## src/rtl/mem_access_sequencer.sv

```systemverilog
// mem_access_sequencer: MEM-stage data-memory sequencer.
// Runs one load/store per request, optionally preceded by up to
// MAX_INDIRECT pointer fetches. Drives the data-cache handshake and the
// pipeline stall/done signals. A flush that lands on an unacknowledged
// cache transaction is drained safely before the sequencer goes idle.
module mem_access_sequencer #(
    parameter  int WIDTH        = 16,
    parameter  int MAX_INDIRECT = 1,
    localparam int LANES        = WIDTH / 8,
    localparam int LW           = $clog2(LANES),
    localparam int IW           = $clog2(MAX_INDIRECT + 1)
) (
    input  logic             clk,
    input  logic             rst_n,
    input  logic             req_valid,
    input  logic             req_write,
    input  logic             req_byte,
    input  logic [IW-1:0]    req_indirect,
    input  logic [WIDTH-1:0] req_addr,
    input  logic [WIDTH-1:0] req_wdata,
    input  logic             flush,
    output logic             mem_read,
    output logic             mem_write,
    output logic [LANES-1:0] mem_wmask,
    output logic [WIDTH-1:0] mem_address,
    output logic [WIDTH-1:0] mem_wdata,
    input  logic             mem_resp,
    input  logic [WIDTH-1:0] mem_rdata,
    output logic [WIDTH-1:0] rdata,
    output logic             done,
    output logic             stall
);

    typedef enum logic [1:0] {
        ST_IDLE  = 2'd0,
        ST_CHAIN = 2'd1,
        ST_DRAIN = 2'd2
    } state_e;

    localparam logic [IW-1:0] K_MAX = IW'(MAX_INDIRECT);

    // Requested indirection levels above the supported maximum are clamped.
    function automatic logic [IW-1:0] clamp_levels(input logic [IW-1:0] lv);
        if (lv > K_MAX) begin
            return K_MAX;
        end else begin
            return lv;
        end
    endfunction

    // One-hot byte-lane enable for a byte store.
    function automatic logic [LANES-1:0] lane_onehot(input logic [LW-1:0] lane);
        logic [LANES-1:0] m;
        m       = '0;
        m[lane] = 1'b1;
        return m;
    endfunction

    // Zero-extended byte taken from the selected lane of a word.
    function automatic logic [WIDTH-1:0] lane_zext(input logic [WIDTH-1:0] data,
                                                   input logic [LW-1:0]    lane);
        return {{(WIDTH-8){1'b0}}, data[{lane, 3'b000} +: 8]};
    endfunction

    state_e             state_q, state_d;
    logic [WIDTH-1:0]   ptr_q, ptr_d;
    logic [IW-1:0]      cnt_q, cnt_d;
    logic [WIDTH-1:0]   s_addr_q, s_addr_d;
    logic [WIDTH-1:0]   s_wdata_q, s_wdata_d;
    logic [LANES-1:0]   s_wmask_q, s_wmask_d;
    logic               s_rd_q, s_rd_d;
    logic               s_wr_q, s_wr_d;

    logic [WIDTH-1:0]   cur_addr_s;
    logic [IW-1:0]      cur_k_s;
    logic               acc_rd_s;
    logic               acc_wr_s;
    logic [LANES-1:0]   acc_wmask_s;
    logic [WIDTH-1:0]   acc_wdata_s;

    // State and datapath registers; reset abandons any op without draining.
    always_ff @(posedge clk or negedge rst_n) begin
        if (!rst_n) begin
            state_q   <= ST_IDLE;
            ptr_q     <= '0;
            cnt_q     <= '0;
            s_addr_q  <= '0;
            s_wdata_q <= '0;
            s_wmask_q <= '0;
            s_rd_q    <= 1'b0;
            s_wr_q    <= 1'b0;
        end else begin
            state_q   <= state_d;
            ptr_q     <= ptr_d;
            cnt_q     <= cnt_d;
            s_addr_q  <= s_addr_d;
            s_wdata_q <= s_wdata_d;
            s_wmask_q <= s_wmask_d;
            s_rd_q    <= s_rd_d;
            s_wr_q    <= s_wr_d;
        end
    end

    // Shape of the access for the current step (pointer fetch or final op).
    always_comb begin
        cur_addr_s  = '0;
        cur_k_s     = '0;
        acc_rd_s    = 1'b0;
        acc_wr_s    = 1'b0;
        acc_wmask_s = '0;
        acc_wdata_s = '0;
        if (state_q == ST_CHAIN) begin
            cur_addr_s = ptr_q;
            cur_k_s    = cnt_q;
        end else begin
            cur_addr_s = req_addr;
            cur_k_s    = clamp_levels(req_indirect);
        end
        if (cur_k_s != '0) begin
            // Pointer fetch: always a word read, never a write.
            acc_rd_s = 1'b1;
        end else if (req_write) begin
            acc_wr_s = 1'b1;
            if (req_byte) begin
                acc_wmask_s = lane_onehot(cur_addr_s[LW-1:0]);
                acc_wdata_s = {LANES{req_wdata[7:0]}};
            end else begin
                acc_wmask_s = '1;
                acc_wdata_s = req_wdata;
            end
        end else begin
            acc_rd_s = 1'b1;
        end
    end

    // Next-state and cache/pipeline outputs; all outputs held low in reset.
    always_comb begin
        state_d     = state_q;
        ptr_d       = ptr_q;
        cnt_d       = cnt_q;
        s_addr_d    = s_addr_q;
        s_wdata_d   = s_wdata_q;
        s_wmask_d   = s_wmask_q;
        s_rd_d      = s_rd_q;
        s_wr_d      = s_wr_q;
        mem_read    = 1'b0;
        mem_write   = 1'b0;
        mem_wmask   = '0;
        mem_address = '0;
        mem_wdata   = '0;
        rdata       = '0;
        done        = 1'b0;
        stall       = 1'b0;
        if (!rst_n) begin
            state_d = ST_IDLE;
        end else begin
            case (state_q)
                ST_IDLE, ST_CHAIN: begin
                    if (req_valid) begin
                        mem_read    = acc_rd_s;
                        mem_write   = acc_wr_s;
                        mem_wmask   = acc_wmask_s;
                        mem_address = cur_addr_s;
                        mem_wdata   = acc_wdata_s;
                        if (mem_resp) begin
                            if (flush) begin
                                // Transaction finished under flush: drop the op.
                                state_d = ST_IDLE;
                            end else if (cur_k_s != '0) begin
                                ptr_d   = mem_rdata;
                                cnt_d   = cur_k_s - IW'(1);
                                state_d = ST_CHAIN;
                            end else begin
                                done    = 1'b1;
                                state_d = ST_IDLE;
                                if (req_byte) begin
                                    rdata = lane_zext(mem_rdata, cur_addr_s[LW-1:0]);
                                end else begin
                                    rdata = mem_rdata;
                                end
                            end
                        end else if (flush) begin
                            // Cache is mid-transaction: freeze it and finish it out.
                            s_addr_d  = cur_addr_s;
                            s_wdata_d = acc_wdata_s;
                            s_wmask_d = acc_wmask_s;
                            s_rd_d    = acc_rd_s;
                            s_wr_d    = acc_wr_s;
                            state_d   = ST_DRAIN;
                        end else begin
                            state_d = state_q;
                        end
                    end else if (flush) begin
                        state_d = ST_IDLE;
                    end else begin
                        state_d = state_q;
                    end
                end
                ST_DRAIN: begin
                    mem_read    = s_rd_q;
                    mem_write   = s_wr_q;
                    mem_wmask   = s_wmask_q;
                    mem_address = s_addr_q;
                    mem_wdata   = s_wdata_q;
                    if (mem_resp) begin
                        state_d = ST_IDLE;
                    end else begin
                        state_d = ST_DRAIN;
                    end
                end
                default: begin
                    state_d = ST_IDLE;
                end
            endcase
            stall = (req_valid & ~done) | (state_q == ST_DRAIN);
        end
    end

endmodule

```

## config.mk

```make
export PLATFORM = ihp-sg13g2
export DESIGN_NAME = mem_access_sequencer
export DESIGN_NICKNAME = d
export VERILOG_FILES = /design/src/rtl/mem_access_sequencer.sv
export SDC_FILE = /design/constraint.sdc
export NUM_CORES = 1
export LEC_CHECK = 0
export BUFFER_PORTS_ARGS = -buffer_cell sg13g2_buf_4
export CORE_MARGIN = 24
export CORE_UTILIZATION = 35
export CTS_CLUSTER_DIAMETER = 50
export CTS_CLUSTER_SIZE = 4
export DETAILED_ROUTE_END_ITERATION = 12
export GPL_ROUTABILITY_DRIVEN = 0
export HOLD_SLACK_MARGIN = 0.15
export PLACE_DENSITY_LB_ADDON = 0.3
export SLEW_MARGIN = 20
export SYNTH_ARGS = -nofsm -noshare
export SYNTH_HDL_FRONTEND = slang
export SYNTH_SLANG_ARGS = --single-unit
```

## constraint.sdc

```tcl
create_clock -name clk -period 1.4 [get_ports clk]
set_clock_uncertainty 0.05 [all_clocks]
set_input_delay 0.28 -clock clk [delete_from_list [all_inputs] [get_ports clk]]
set_output_delay 0.28 -clock clk [all_outputs]
set_load 0.005 [all_outputs]
```

==> metrics.md, run 1 <==
| Metric | Value |
|---|---|
| PortBufs | `approximately 110` |
| CTS Buf Count | `9` |
| Synthesized instance count | `318` |
| Skew-Pair Late Insertion Delay | `roughly 230 ps` |
| Drt first pass iters | `4` |
| Pins over their fanout limit | `0` |
| Status | `complete, but fails checks` |
| Hold endpoint | `ptr_q[0]` |
| Die width | `173.7 um` |
| Syn Area/Cell | `approximately 17 sq um` |
| Register area share after synthesis | `0.4873` |
| Ports | `110` |
| Via density | `approximately 5.5` |
| Final Slew Violations | `0` |
| Worst Hold Class | `in2reg` |
| Switching share of power | `0.1700` |
| Largest net degree at the start of global routing | `9` |
| Fmax | `about 0.65 GHz` |
| Failing checks | `setup timing` |
| Largest fanout on the critical path | `5` |
| Share of cells above drive strength 1 | `0.3353` |
| Setup crit start kind | `flop` |
| Internal power | `3078 uW` |
| Clk network pwr share | `0.155` |
| Crit path DAT | `between 1000 and 1500 ps` |
| R2r startpoint | `state_q[0]` |
| Fin util | `0.5353` |
| Layout Nets | `~560` |
| Die Y | `173.7 um` |
| Post-Synthesis Cell Area | `about 5500 sq um` |
| Switch Pwr | `roughly 630 uW` |
| Cell Chain, Critical Path | `nor2b_2 -> mux2_2 -> buf_8 -> mux2_1 -> and2_1 -> buf_8` |
| CTS root buffer | `buf_4` |
| Drt wl/cell | `about 28 um` |
| Register share of total power | `0.695` |
| Reg2Reg Depth | `8` |
| Fillers | `roughly 830` |
| Hold Startpoint | `mem_rdata[0]` |
| Row Count | `32` |
| Core Footprint | `about 15000 sq um` |
| GRT Total Usage | `0.06136` |
| Area of placed instances | `7481 sq um` |
| CTS tree | `built` |
| Die Area | `slightly above 30000 sq um` |
| Residual DRC | `0` |
| Final min period | `~1500 ps` |
| Clock tree buffer depth | `2` |
| P_leak | `0.5121 uW` |
| Register bit total from synthesis | `55` |
| Initial antenna violation count | `0` |
| Fin Setup TNS | `-4346 ps` |
| Worst Path Buf+Inv | `2` |
| Hold Violations, Final | `0` |
| GRT overflow | `0` |
| Crit share post-route | `1.105` |
| Clock sinks | `55` |
| Reg-to-reg slack, setup | `approximately 90 ps` |
| Total number of vias | `between 2000 and 3000` |
| H-tree levels | `3` |
| Netlist cell types | `25` |
| Critical path capture point type | `output port` |
| Initial Util | `0.3649` |
| Vias in the first global route | `~3000` |
| Layout Cell Area excl Fill | `slightly above 8000 sq um` |
| Antenna fix cells | `0` |
| Final setup margin | `-146.7 ps` |
| Rel. slew slack | `0.9066` |
| Hpwl dp | `11450 um` |
| Area Growth Syn to Fin | `46.69%` |
| DRT Wirelength | `13950 um` |
| Post-synth net total | `about 370` |
| Most frequent cell on the critical path | `buf_8` |
| CP peak stage delay | `around 220 ps` |
| Start point of the critical path | `state_q[0]` |
| Gate power share | `0.150` |
| Kind of critical path | `reg2out` |
| VDD IR max | `22540 uV` |
| Hold-critical path depth | `2` |
| Unrepaired setup endpoints after global routing | `true` |
| Pwr dens | `between 400 and 500 nW/um^2` |
| First-pass GRT wire length | `between 20000 and 25000 um` |
| Max-cap violations | `0` |
| Syn. warnings | `1` |
| Commonest non-fill, non-tap cell in the layout | `buf_4` |
| CP max stage cell | `mux2_2` |
| Slew @ Worst Pin | `234.1 ps` |
| DR iter-0 viols | `about 110` |
| Antenna-violating nets left | `0` |
| Final setup fails | `52` |
| Well Taps | `0` |
| Most frequent cells in the layout | `buf_4, mux2_1, dfrbpq_1` |
| CP delay by family, top | `multiplexers` |
| Worst-path clk slew | `around 60 ps` |
| R2r endpoint | `ptr_q[3]` |
| WP data required | `~1100 ps` |
==> worst max-delay path by stage <==
stage	endpoint	slack, ps	depth (start not counted)
after global placement	mem_wdata[11]	2	7
after global routing	rdata[6]	-250	6
after floorplan	rdata[10]	80	5
final	rdata[6]	-150	6
after CTS	rdata[6]	-170	6
after detailed placement	mem_wdata[8]	-20	7
==> worst register-to-register path, stage by stage, from the launching register on <==
cell,delay (ps)
dfrbpq_2,210
buf_2,90
nand2b_2,80
buf_8,100
buf_1,70
mux2_1,150
and2_2,170
buf_8,110
mux2_1,150
==> registers in the layout (all words and copies together), names as in the netlist <==
name and flops:
cnt_q 1, ptr_q 16, s_addr_q 16, s_rd_q 1, s_wdata_q 16, s_wmask_q 2
s_wr_q 1, state_q 2
==> layout make-up <==
type,instances,area (sq um),share of cell area
Sequential cell,55,2698,0.3326
Timing Repair Buffer,187,2600,0.3205
Multi-Input combinational cell,217,2520,0.3107
Inverter,29,157.9,0.01946
Clock buffer,9,130.6,0.01610
Clock inverter,1,5.443,0.0006710
==> timing repair <==
action,in CTS,in global routing
gates resized for setup,26,11
cloned,0,0
setup endpoints to repair,53,69
endpoints found under the hold margin,1,0
pin swaps,34,10
hold buffers,1,0
setup buffers,23,10
==> cells in the mapped netlist <==
| master | instances | area share |
|---|---|---|
| a21oi_1 | 9 | 0.015 |
| a221oi_1 | 1 | 0.0026 |
| a22oi_1 | 16 | 0.031 |
| and2_1 | 19 | 0.031 |
| and3_1 | 1 | 0.0023 |
| buf_1 | 7 | 0.0092 |
| buf_2 | 6 | 0.0098 |
| buf_4 | 2 | 0.0052 |
| buf_8 | 2 | 0.0085 |
| dfrbpq_1 | 55 | 0.49 |
| inv_1 | 29 | 0.029 |
| mux2_1 | 61 | 0.20 |
| nand2_1 | 39 | 0.051 |
| nand2_2 | 3 | 0.0059 |
| nand2b_1 | 2 | 0.0033 |
| nand3_1 | 2 | 0.0033 |
| nand3b_1 | 1 | 0.0023 |
| nor2_1 | 11 | 0.014 |
| nor2_2 | 1 | 0.0020 |
| nor2b_1 | 5 | 0.0082 |
| nor2b_2 | 1 | 0.0023 |
| nor3_1 | 2 | 0.0033 |
| nor4_2 | 1 | 0.0039 |
| o21ai_1 | 40 | 0.066 |
| or2_1 | 2 | 0.0033 |
==> power groups by stage <==
stage,clock [uW],sequential (uW),combinational [uW]
6_report,573,2580,557
2_1_floorplan,0,2580,269
3_5_place_dp,0,2610,520
5_1_grt,647,2600,613
3_3_place_gp,0,2600,506
4_1_cts,590,2580,554
==> routing by layer <==
layer	part of all wire	up-vias	wire [um]	GRT usage
Metal3	0.44	28	6170	0.09886
Metal2	0.54	1220	7533	0.1514
Metal1	-	1484	-	-
Metal5	0	-	0	0
Metal4	0.017	0	242	0.001021
==> stage by stage <==
stage / power [uW] / setup WS (ps) / hold slack [ps] / std cells
2_1_floorplan: 2844 / 79.13 / 212.6 / 318
5_1_grt: 3858 / -250.3 / 165.7 / 498
6_report: 3709 / -146.7 / 185.5 / 498
3_5_place_dp: 3127 / -15.56 / 225.9 / 456
4_1_cts: 3723 / -172.5 / 172.7 / 490
3_3_place_gp: 3108 / 2.136 / 222.4 / 456
==> logic make-up after synthesis <==
kind of cell	share of synthesized area
AO/OA/AOI/OAI	0.1144
AND/OR/NAND/NOR	0.1368
buffers and inverters	0.06136
multiplexers	0.2002
flip-flops	0.4873
(Power assumes the default switching activity.)
==> run 2, diff against run 1 <==
--- a/config.mk
+++ b/config.mk
@@ -6,14 +6,17 @@
 export NUM_CORES = 1
 export LEC_CHECK = 0
 export BUFFER_PORTS_ARGS = -buffer_cell sg13g2_buf_4
+export CELL_PAD_IN_SITES_DETAIL_PLACEMENT = 1
+export CELL_PAD_IN_SITES_GLOBAL_PLACEMENT = 1
 export CORE_MARGIN = 24
-export CORE_UTILIZATION = 35
+export CORE_UTILIZATION = 41
 export CTS_CLUSTER_DIAMETER = 50
 export CTS_CLUSTER_SIZE = 4
 export DETAILED_ROUTE_END_ITERATION = 12
 export GPL_ROUTABILITY_DRIVEN = 0
 export HOLD_SLACK_MARGIN = 0.15
 export PLACE_DENSITY_LB_ADDON = 0.3
+export RECOVER_POWER = 25
 export SLEW_MARGIN = 20
 export SYNTH_ARGS = -nofsm -noshare
 export SYNTH_HDL_FRONTEND = slang
==> run 2 against run 1 <==
Net effect: the run still ends with setup timing unresolved; hold slack got worse by 1.6 ps; sequential share of layout area fell by 0.46 points; critical path depth rose by 1; die area fell by 11%; global-route usage rose by 1.7 points; routed wire length rose by 14%; cell count fell by 0.40%; critical endpoint is now rdata[9]; largest power group unchanged; highest routed layer unchanged.
==> metrics.md, run 2 (same netlist as run 1, synthesis figures left out) <==
| Metric | Value |
|---|---|
| Initial Util | `0.4216 (+0.05663)` |
| Die width | `164.1 um (-5.5%)` |
| Cell Chain, Critical Path | `buf_8 -> mux2_1 -> nor4_2 -> and2_1 -> buf_8 -> and2_1 -> buf_4` |
| Area Growth Syn to Fin | `48.75%` |
| Crit share post-route | `1.132 (+0.02723)` |
| Kind of critical path | `reg2out` |
| CTS tree | `built` |
| Metal3 routed WL | `6294 um (+2.0%)` |
| Total number of vias | `2860 (+4.7%)` |
| P_leak | `0.3296 uW (-36%)` |
| Die Y | `164.1 um (-5.5%)` |
| Fmax | `0.6310 GHz (-2.4%)` |
| Antenna fix cells | `0 (unchanged)` |
| CTS root buffer | `buf_4` |
| Final Slew Violations | `0 (unchanged)` |
| Final setup margin | `-184.8 ps (-38.12 ps)` |
| Ports | `110 (unchanged)` |
| CP max stage cell | `dfrbpq_2` |
| Skew-Pair Late Insertion Delay | `240 ps (about the same)` |
| Metal2 Wirelength | `9501 um (+26%)` |
| Post-Place Setup Slack | `-42.47 ps (-26.91 ps)` |
| Residual DRC | `0 (unchanged)` |
| Status | `complete, but fails checks` |
| CP delay by family, top | `simple AND/OR/NAND/NOR gates` |
| Final setup fails | `54 (+3.8%)` |
| DR iter-0 viols | `158 (+50%)` |
| Critical path capture point type | `output port` |
| Setup crit start kind | `flop` |
| Total power | `3749 uW (+1.1%)` |
| Max-cap violations | `0 (unchanged)` |
| Unrepaired setup endpoints after global routing | `true` |
| Largest regs | `ptr_q: 16 flops, s_addr_q: 16 flops, s_wdata_q: 16 flops` |
| Core Footprint | `13120 sq um (-13%)` |
| Largest net degree at the start of global routing | `9 (unchanged)` |
| CP peak stage delay | `200 ps (-20 ps)` |
| Final min period | `1585 ps (+38.12 ps)` |
| Final Hold Slack | `183.9 ps (-1.626 ps)` |
| Failing checks | `setup timing` |
| Switch Pwr | `666.8 uW (+5.7%)` |
| First-pass GRT wire length | `23270 um (+11%)` |
| Layout Nets | `553 (-0.36%)` |
| DRT Wirelength | `15920 um (+14%)` |
| Hold Violations, Final | `0 (unchanged)` |
| Switching share of power | `0.1779 (+0.007838)` |
| Commonest non-fill, non-tap cell in the layout | `buf_4` |
| Gate power share | `0.156 (+0.006)` |
| Clk network pwr share | `0.153 (-0.002)` |
| Fin Setup TNS | `-5896 ps (-1549 ps)` |
| Row Count | `30 (-6.3%)` |
| Slew @ Worst Pin | `230.0 ps (-4.141 ps)` |
| Drt wl/cell | `32.09 um (+15%)` |
| Register share of total power | `0.691 (-0.004)` |
| H-tree levels | `3 (unchanged)` |
| WP data required | `1070 ps (about the same)` |
| Pwr dens | `455.7 nW/um^2 (-0.34%)` |
| Share of cells above drive strength 1 | `0.3548 (+0.01950)` |
| Drt first pass iters | `4 (unchanged)` |
| Worst Hold Class | `in2reg` |
| Via density | `5.766 (+5.1%)` |
| Vias in the first global route | `3182 (+5.3%)` |
| Rel. slew slack | `0.9083 (+0.001651)` |
| CTS Buf Count | `9 (unchanged)` |
| VDD IR max | `6630 uV (-71%)` |
| Largest fanout on the critical path | `8 (+3)` |
| GRT Total Usage | `0.07815 (+0.01679)` |
| Pins over their fanout limit | `0 (unchanged)` |
| DR WL Metal4 | `122 um (-50%)` |
| Internal power | `3082 uW (+0.12%)` |
| PortBufs | `109 (unchanged)` |
| Hpwl dp | `12180 um (+6.4%)` |
| GRT overflow | `0 (unchanged)` |
| Most frequent cells in the layout | `buf_4, mux2_1, dfrbpq_1` |
| Worst-path clk slew | `50 ps (about the same)` |
| Well Taps | `0 (unchanged)` |
| Antenna-violating nets left | `0 (unchanged)` |
| Clock sinks | `55 (unchanged)` |
| Crit path DAT | `1250 ps (+30 ps)` |
| Clock tree buffer depth | `2 (unchanged)` |
| Top layer in use | `Metal4` |
| Worst Path Buf+Inv | `3 (+1)` |
| Die Area | `26940 sq um (-11%)` |
| Initial antenna violation count | `0 (unchanged)` |
## run 2: changes by cell type in the layout (fill, tap and decap cells not counted), sizes merged
cell	delta
buf	-2
## run 2: power groups by stage
stage	clock network (uW)	logic, uW	registers, uW
3_5_place_dp	0	531	2610
6_report	575	584	2590
5_1_grt	640	636	2610
4_1_cts	578	571	2590
3_3_place_gp	0	504	2600
2_1_floorplan	0	269	2580
## run 2: path summary, 6_finish.rpt
kind / start / endpoint / slack [ps] / depth (start not counted)
worst max-delay path: state_q[0] / rdata[9] / -180 / 7
worst min-delay path: mem_rdata[10] / ptr_q[10] / 180 / 2
worst max register to register: state_q[0] / ptr_q[3] / 90 / 8
worst min register to register: s_wdata_q[9] / s_wdata_q[9] / 240 / 2
max in group asynchronous: rst_n / s_wdata_q[0] / 230 / 4
min in group asynchronous: rst_n / state_q[0] / 480 / 2
## run 2: layer usage
metal   GRT usage  vias up
Metal4          0        0
Metal5          0        -
Metal3     0.1138       32
Metal2     0.2100     1346
Metal1          -     1482
## run 2: repair_timing
action,CTS,global route
setup buffers,25,7
resized for setup,44,16
pin swaps,35,15
hold endpoints to repair,1,0
hold buffers,1,0
endpoints found under the setup margin,54,65
## run 2: area by class of cell
class	instances	area (sq um)
Sequential cell	55	2698
Timing Repair Buffer	185	2703
Multi-Input combinational cell	217	2531
Clock buffer	9	130.6
Clock inverter	1	5.443
Fill cell	846	4892
Inverter	29	157.9
## run 2: through the flow
stage	instance area (sq um)	util	instances
after floorplan	5530	-	318
after global placement	7464	0.5690	458
after detailed placement	7464	0.5690	458
after CTS	8141	0.6206	494
after global routing	8226	0.6271	496
final	8226	0.6271	496
## run 2: worst register-to-register path, delay by kind of cell, from the launching register on
family / cells / stage delay [ps]
AND/OR/NAND/NOR: 2 / 250
multiplexers: 2 / 330
buffers and inverters: 4 / 370
flip-flops: 1 / 200
==> run 3, diff against run 2 <==
==> constraint.sdc (replaced) <==
create_clock -name clk -period 1.4 [get_ports clk]
set_clock_uncertainty 0.05 [all_clocks]
set_input_delay 0.28 -clock clk [delete_from_list [all_inputs] [get_ports clk]]
set_output_delay 0.28 -clock clk [all_outputs]
set_load 0.02 [all_outputs]
==> run 3 against run 2 <==
Net effect: the flow still finishes with violations (setup timing); clock power barely moved; power increased by 0.93%; hold slack gained 5.6 ps; largest cell class unchanged; die area unchanged; sequential share of layout area is 0.67 points lower; design area increased by 2.1%; register-to-register slack worse by 20 ps; non-clock buffer count up 9; via count grew 5.1%.
==> metrics.md, run 3 (same netlist as run 1, synthesis figures left out) <==
| Metric | Value |
|---|---|
| Fillers | `808 (-4.5%)` |
| Hold endpoint | `ptr_q[9]` |
| Ports | `110 (unchanged)` |
| Worst Hold Class | `in2reg` |
| Die width | `164.1 um (unchanged)` |
| Clock tree buffer depth | `2 (unchanged)` |
| Unrepaired setup endpoints after global routing | `true` |
| Reg2Reg Depth | `9 (+1)` |
| Commonest non-fill, non-tap cell in the layout | `buf_4` |
| WP data required | `1070 ps (about the same)` |
| CTS Buf Count | `9 (unchanged)` |
| Largest net degree at the start of global routing | `9 (unchanged)` |
| Hold-critical path depth | `2 (unchanged)` |
| Status | `complete, but fails checks` |
| DR iter-0 viols | `170 (+7.6%)` |
| Crit share post-route | `1.135 (+0.002832)` |
| Metal2 Wirelength | `9102 um (-4.2%)` |
| Drt wl/cell | `31.62 um (-1.5%)` |
| Total number of vias | `3005 (+5.1%)` |
| Antenna fix cells | `0 (unchanged)` |
| Initial antenna violation count | `0 (unchanged)` |
| Most frequent cell on the critical path | `buf_8` |
| GRT overflow | `0 (unchanged)` |
| Residual DRC | `0 (unchanged)` |
| CTS root buffer | `buf_4` |
| Max-cap violations | `0 (unchanged)` |
| Skew-Pair Late Insertion Delay | `240 ps (about the same)` |
| P_leak | `0.3270 uW (-0.78%)` |
| Crit path DAT | `1260 ps (about the same)` |
| Well Taps | `0 (unchanged)` |
| Setup crit start kind | `flop` |
| Drt first pass iters | `4 (unchanged)` |
| Layout Nets | `562 (+1.6%)` |
| Pwr dens | `450.6 nW/um^2 (-1.1%)` |
| Total power | `3784 uW (+0.93%)` |
| CTS tree | `built` |
| Row Count | `30 (unchanged)` |
| CP max stage cell | `mux2_2` |
| Worst-path clk slew | `50 ps (about the same)` |
| Area Growth Syn to Fin | `51.84%` |
| Largest fanout on the critical path | `4 (-4)` |
| DRT Wirelength | `15970 um (+0.31%)` |
| H-tree levels | `3 (unchanged)` |
| Failing checks | `setup timing` |
| Vias in the first global route | `3144 (-1.2%)` |
| Fmax | `0.6294 GHz (-0.25%)` |
| Metal3 routed WL | `6579 um (+4.5%)` |
| Final Slew Violations | `0 (unchanged)` |
| Final Hold Slack | `189.5 ps (+5.573 ps)` |
| First-pass GRT wire length | `23770 um (+2.1%)` |
| Final setup fails | `53 (-1.9%)` |
| Register Area | `2698 sq um (unchanged)` |
| Rel. slew slack | `0.9094 (+0.001087)` |
| Hpwl dp | `12270 um (+0.72%)` |
| Kind of critical path | `reg2out` |
| Reg-to-reg slack, setup | `70 ps (-20 ps)` |
| Largest regs | `ptr_q: 16 flops, s_addr_q: 16 flops, s_wdata_q: 16 flops` |
| DR WL Metal4 | `285 um (+130%)` |
| VDD IR max | `8642 uV (+30%)` |
| Via density | `5.950 (+3.2%)` |
| R2r startpoint | `state_q[0]` |
| Initial Util | `0.4216 (unchanged)` |
| Pins over their fanout limit | `0 (unchanged)` |
| Critical path capture point type | `output port` |
| Die Area | `26940 sq um (unchanged)` |
| Clock sinks | `55 (unchanged)` |
| Slew @ Worst Pin | `227.3 ps (-2.724 ps)` |
| Share of cells above drive strength 1 | `0.3624 (+0.007538)` |
| Final min period | `1589 ps (+3.965 ps)` |
| Most frequent cells in the layout | `buf_4, mux2_1, dfrbpq_1` |
| PortBufs | `109 (unchanged)` |
| R2r endpoint | `ptr_q[0]` |
| Final setup margin | `-188.8 ps (-3.965 ps)` |
| Hold Startpoint | `mem_rdata[9]` |
| Combined area of the multi-input logic cells | `2538 sq um (+0.29%)` |
| GRT Total Usage | `0.08041 (+0.002268)` |
| Cell Chain, Critical Path | `nor2b_2 -> mux2_2 -> buf_8 -> mux2_1 -> and2_2 -> buf_8` |
| Hold Violations, Final | `0 (unchanged)` |
| Die Y | `164.1 um (unchanged)` |
| CP peak stage delay | `240 ps (+40 ps)` |
| Post-Place Setup Slack | `-21.50 ps (+20.97 ps)` |
| Core Footprint | `13120 sq um (unchanged)` |
| Antenna-violating nets left | `0 (unchanged)` |
[run 3: how the worst max path moves through the flow]
| stage | startpoint | end | slack (ps) | cells after the start |
|---|---|---|---|---|
| final | state_q[0] | rdata[2] | -190 | 6 |
| after global routing | state_q[0] | rdata[2] | -270 | 6 |
| after CTS | state_q[0] | rdata[1] | -180 | 6 |
| after detailed placement | rst_n | rdata[1] | -20 | 7 |
| after global placement | state_q[0] | rdata[6] | 8 | 6 |
| after floorplan | req_indirect | rdata[10] | -70 | 5 |
[run 3: where the power goes]
| group | total (uW) | switching [uW] | internal [uW] |
|---|---|---|---|
| logic | 621 | 257 | 364 |
| clock network | 576 | 336 | 240 |
| registers | 2590 | 102 | 2480 |
[run 3: layer usage]
metal,vias to the layer above,track usage,share of wire
Metal2,1452,0.2165,0.57
Metal5,-,0,0
Metal4,0,0,0.018
Metal3,54,0.1168,0.41
Metal1,1499,-,-
[run 3: worst max-delay path: cells and delay by family, from the launching register on]
kind	cells	cell delay [ps]
buf+inv	2	180
flops	1	200
mux	2	380
simple gates	2	250
[run 3: what timing repair did]
action	4_1_cts	5_1_grt
gates cloned	0	0
gates resized for setup	48	23
hold buffers	1	0
hold endpoints to repair	1	0
setup endpoints to repair	53	82
setup buffers	25	9
pin swaps	29	9
[run 3: metrics by stage]
stage	cell area (sq um)	TNS, ps	instances	utilization
finish	8397	-6465	505	0.6401
CTS	8212	-6042	498	0.6260
global route	8397	-11670	505	0.6401
floorplan	5545	-522.6	318	-
global placement	7510	0	462	0.5725
detailed placement	7510	-134.1	462	0.5725
[run 3: area by class of cell]
class / count / area share
clock buffers: 9 / 0.01556
clock inverters: 1 / 0.0006482
inverters: 29 / 0.01966
multi-input cells: 217 / 0.3023
flip-flops and latches: 55 / 0.3213
repair buffers: 194 / 0.3405
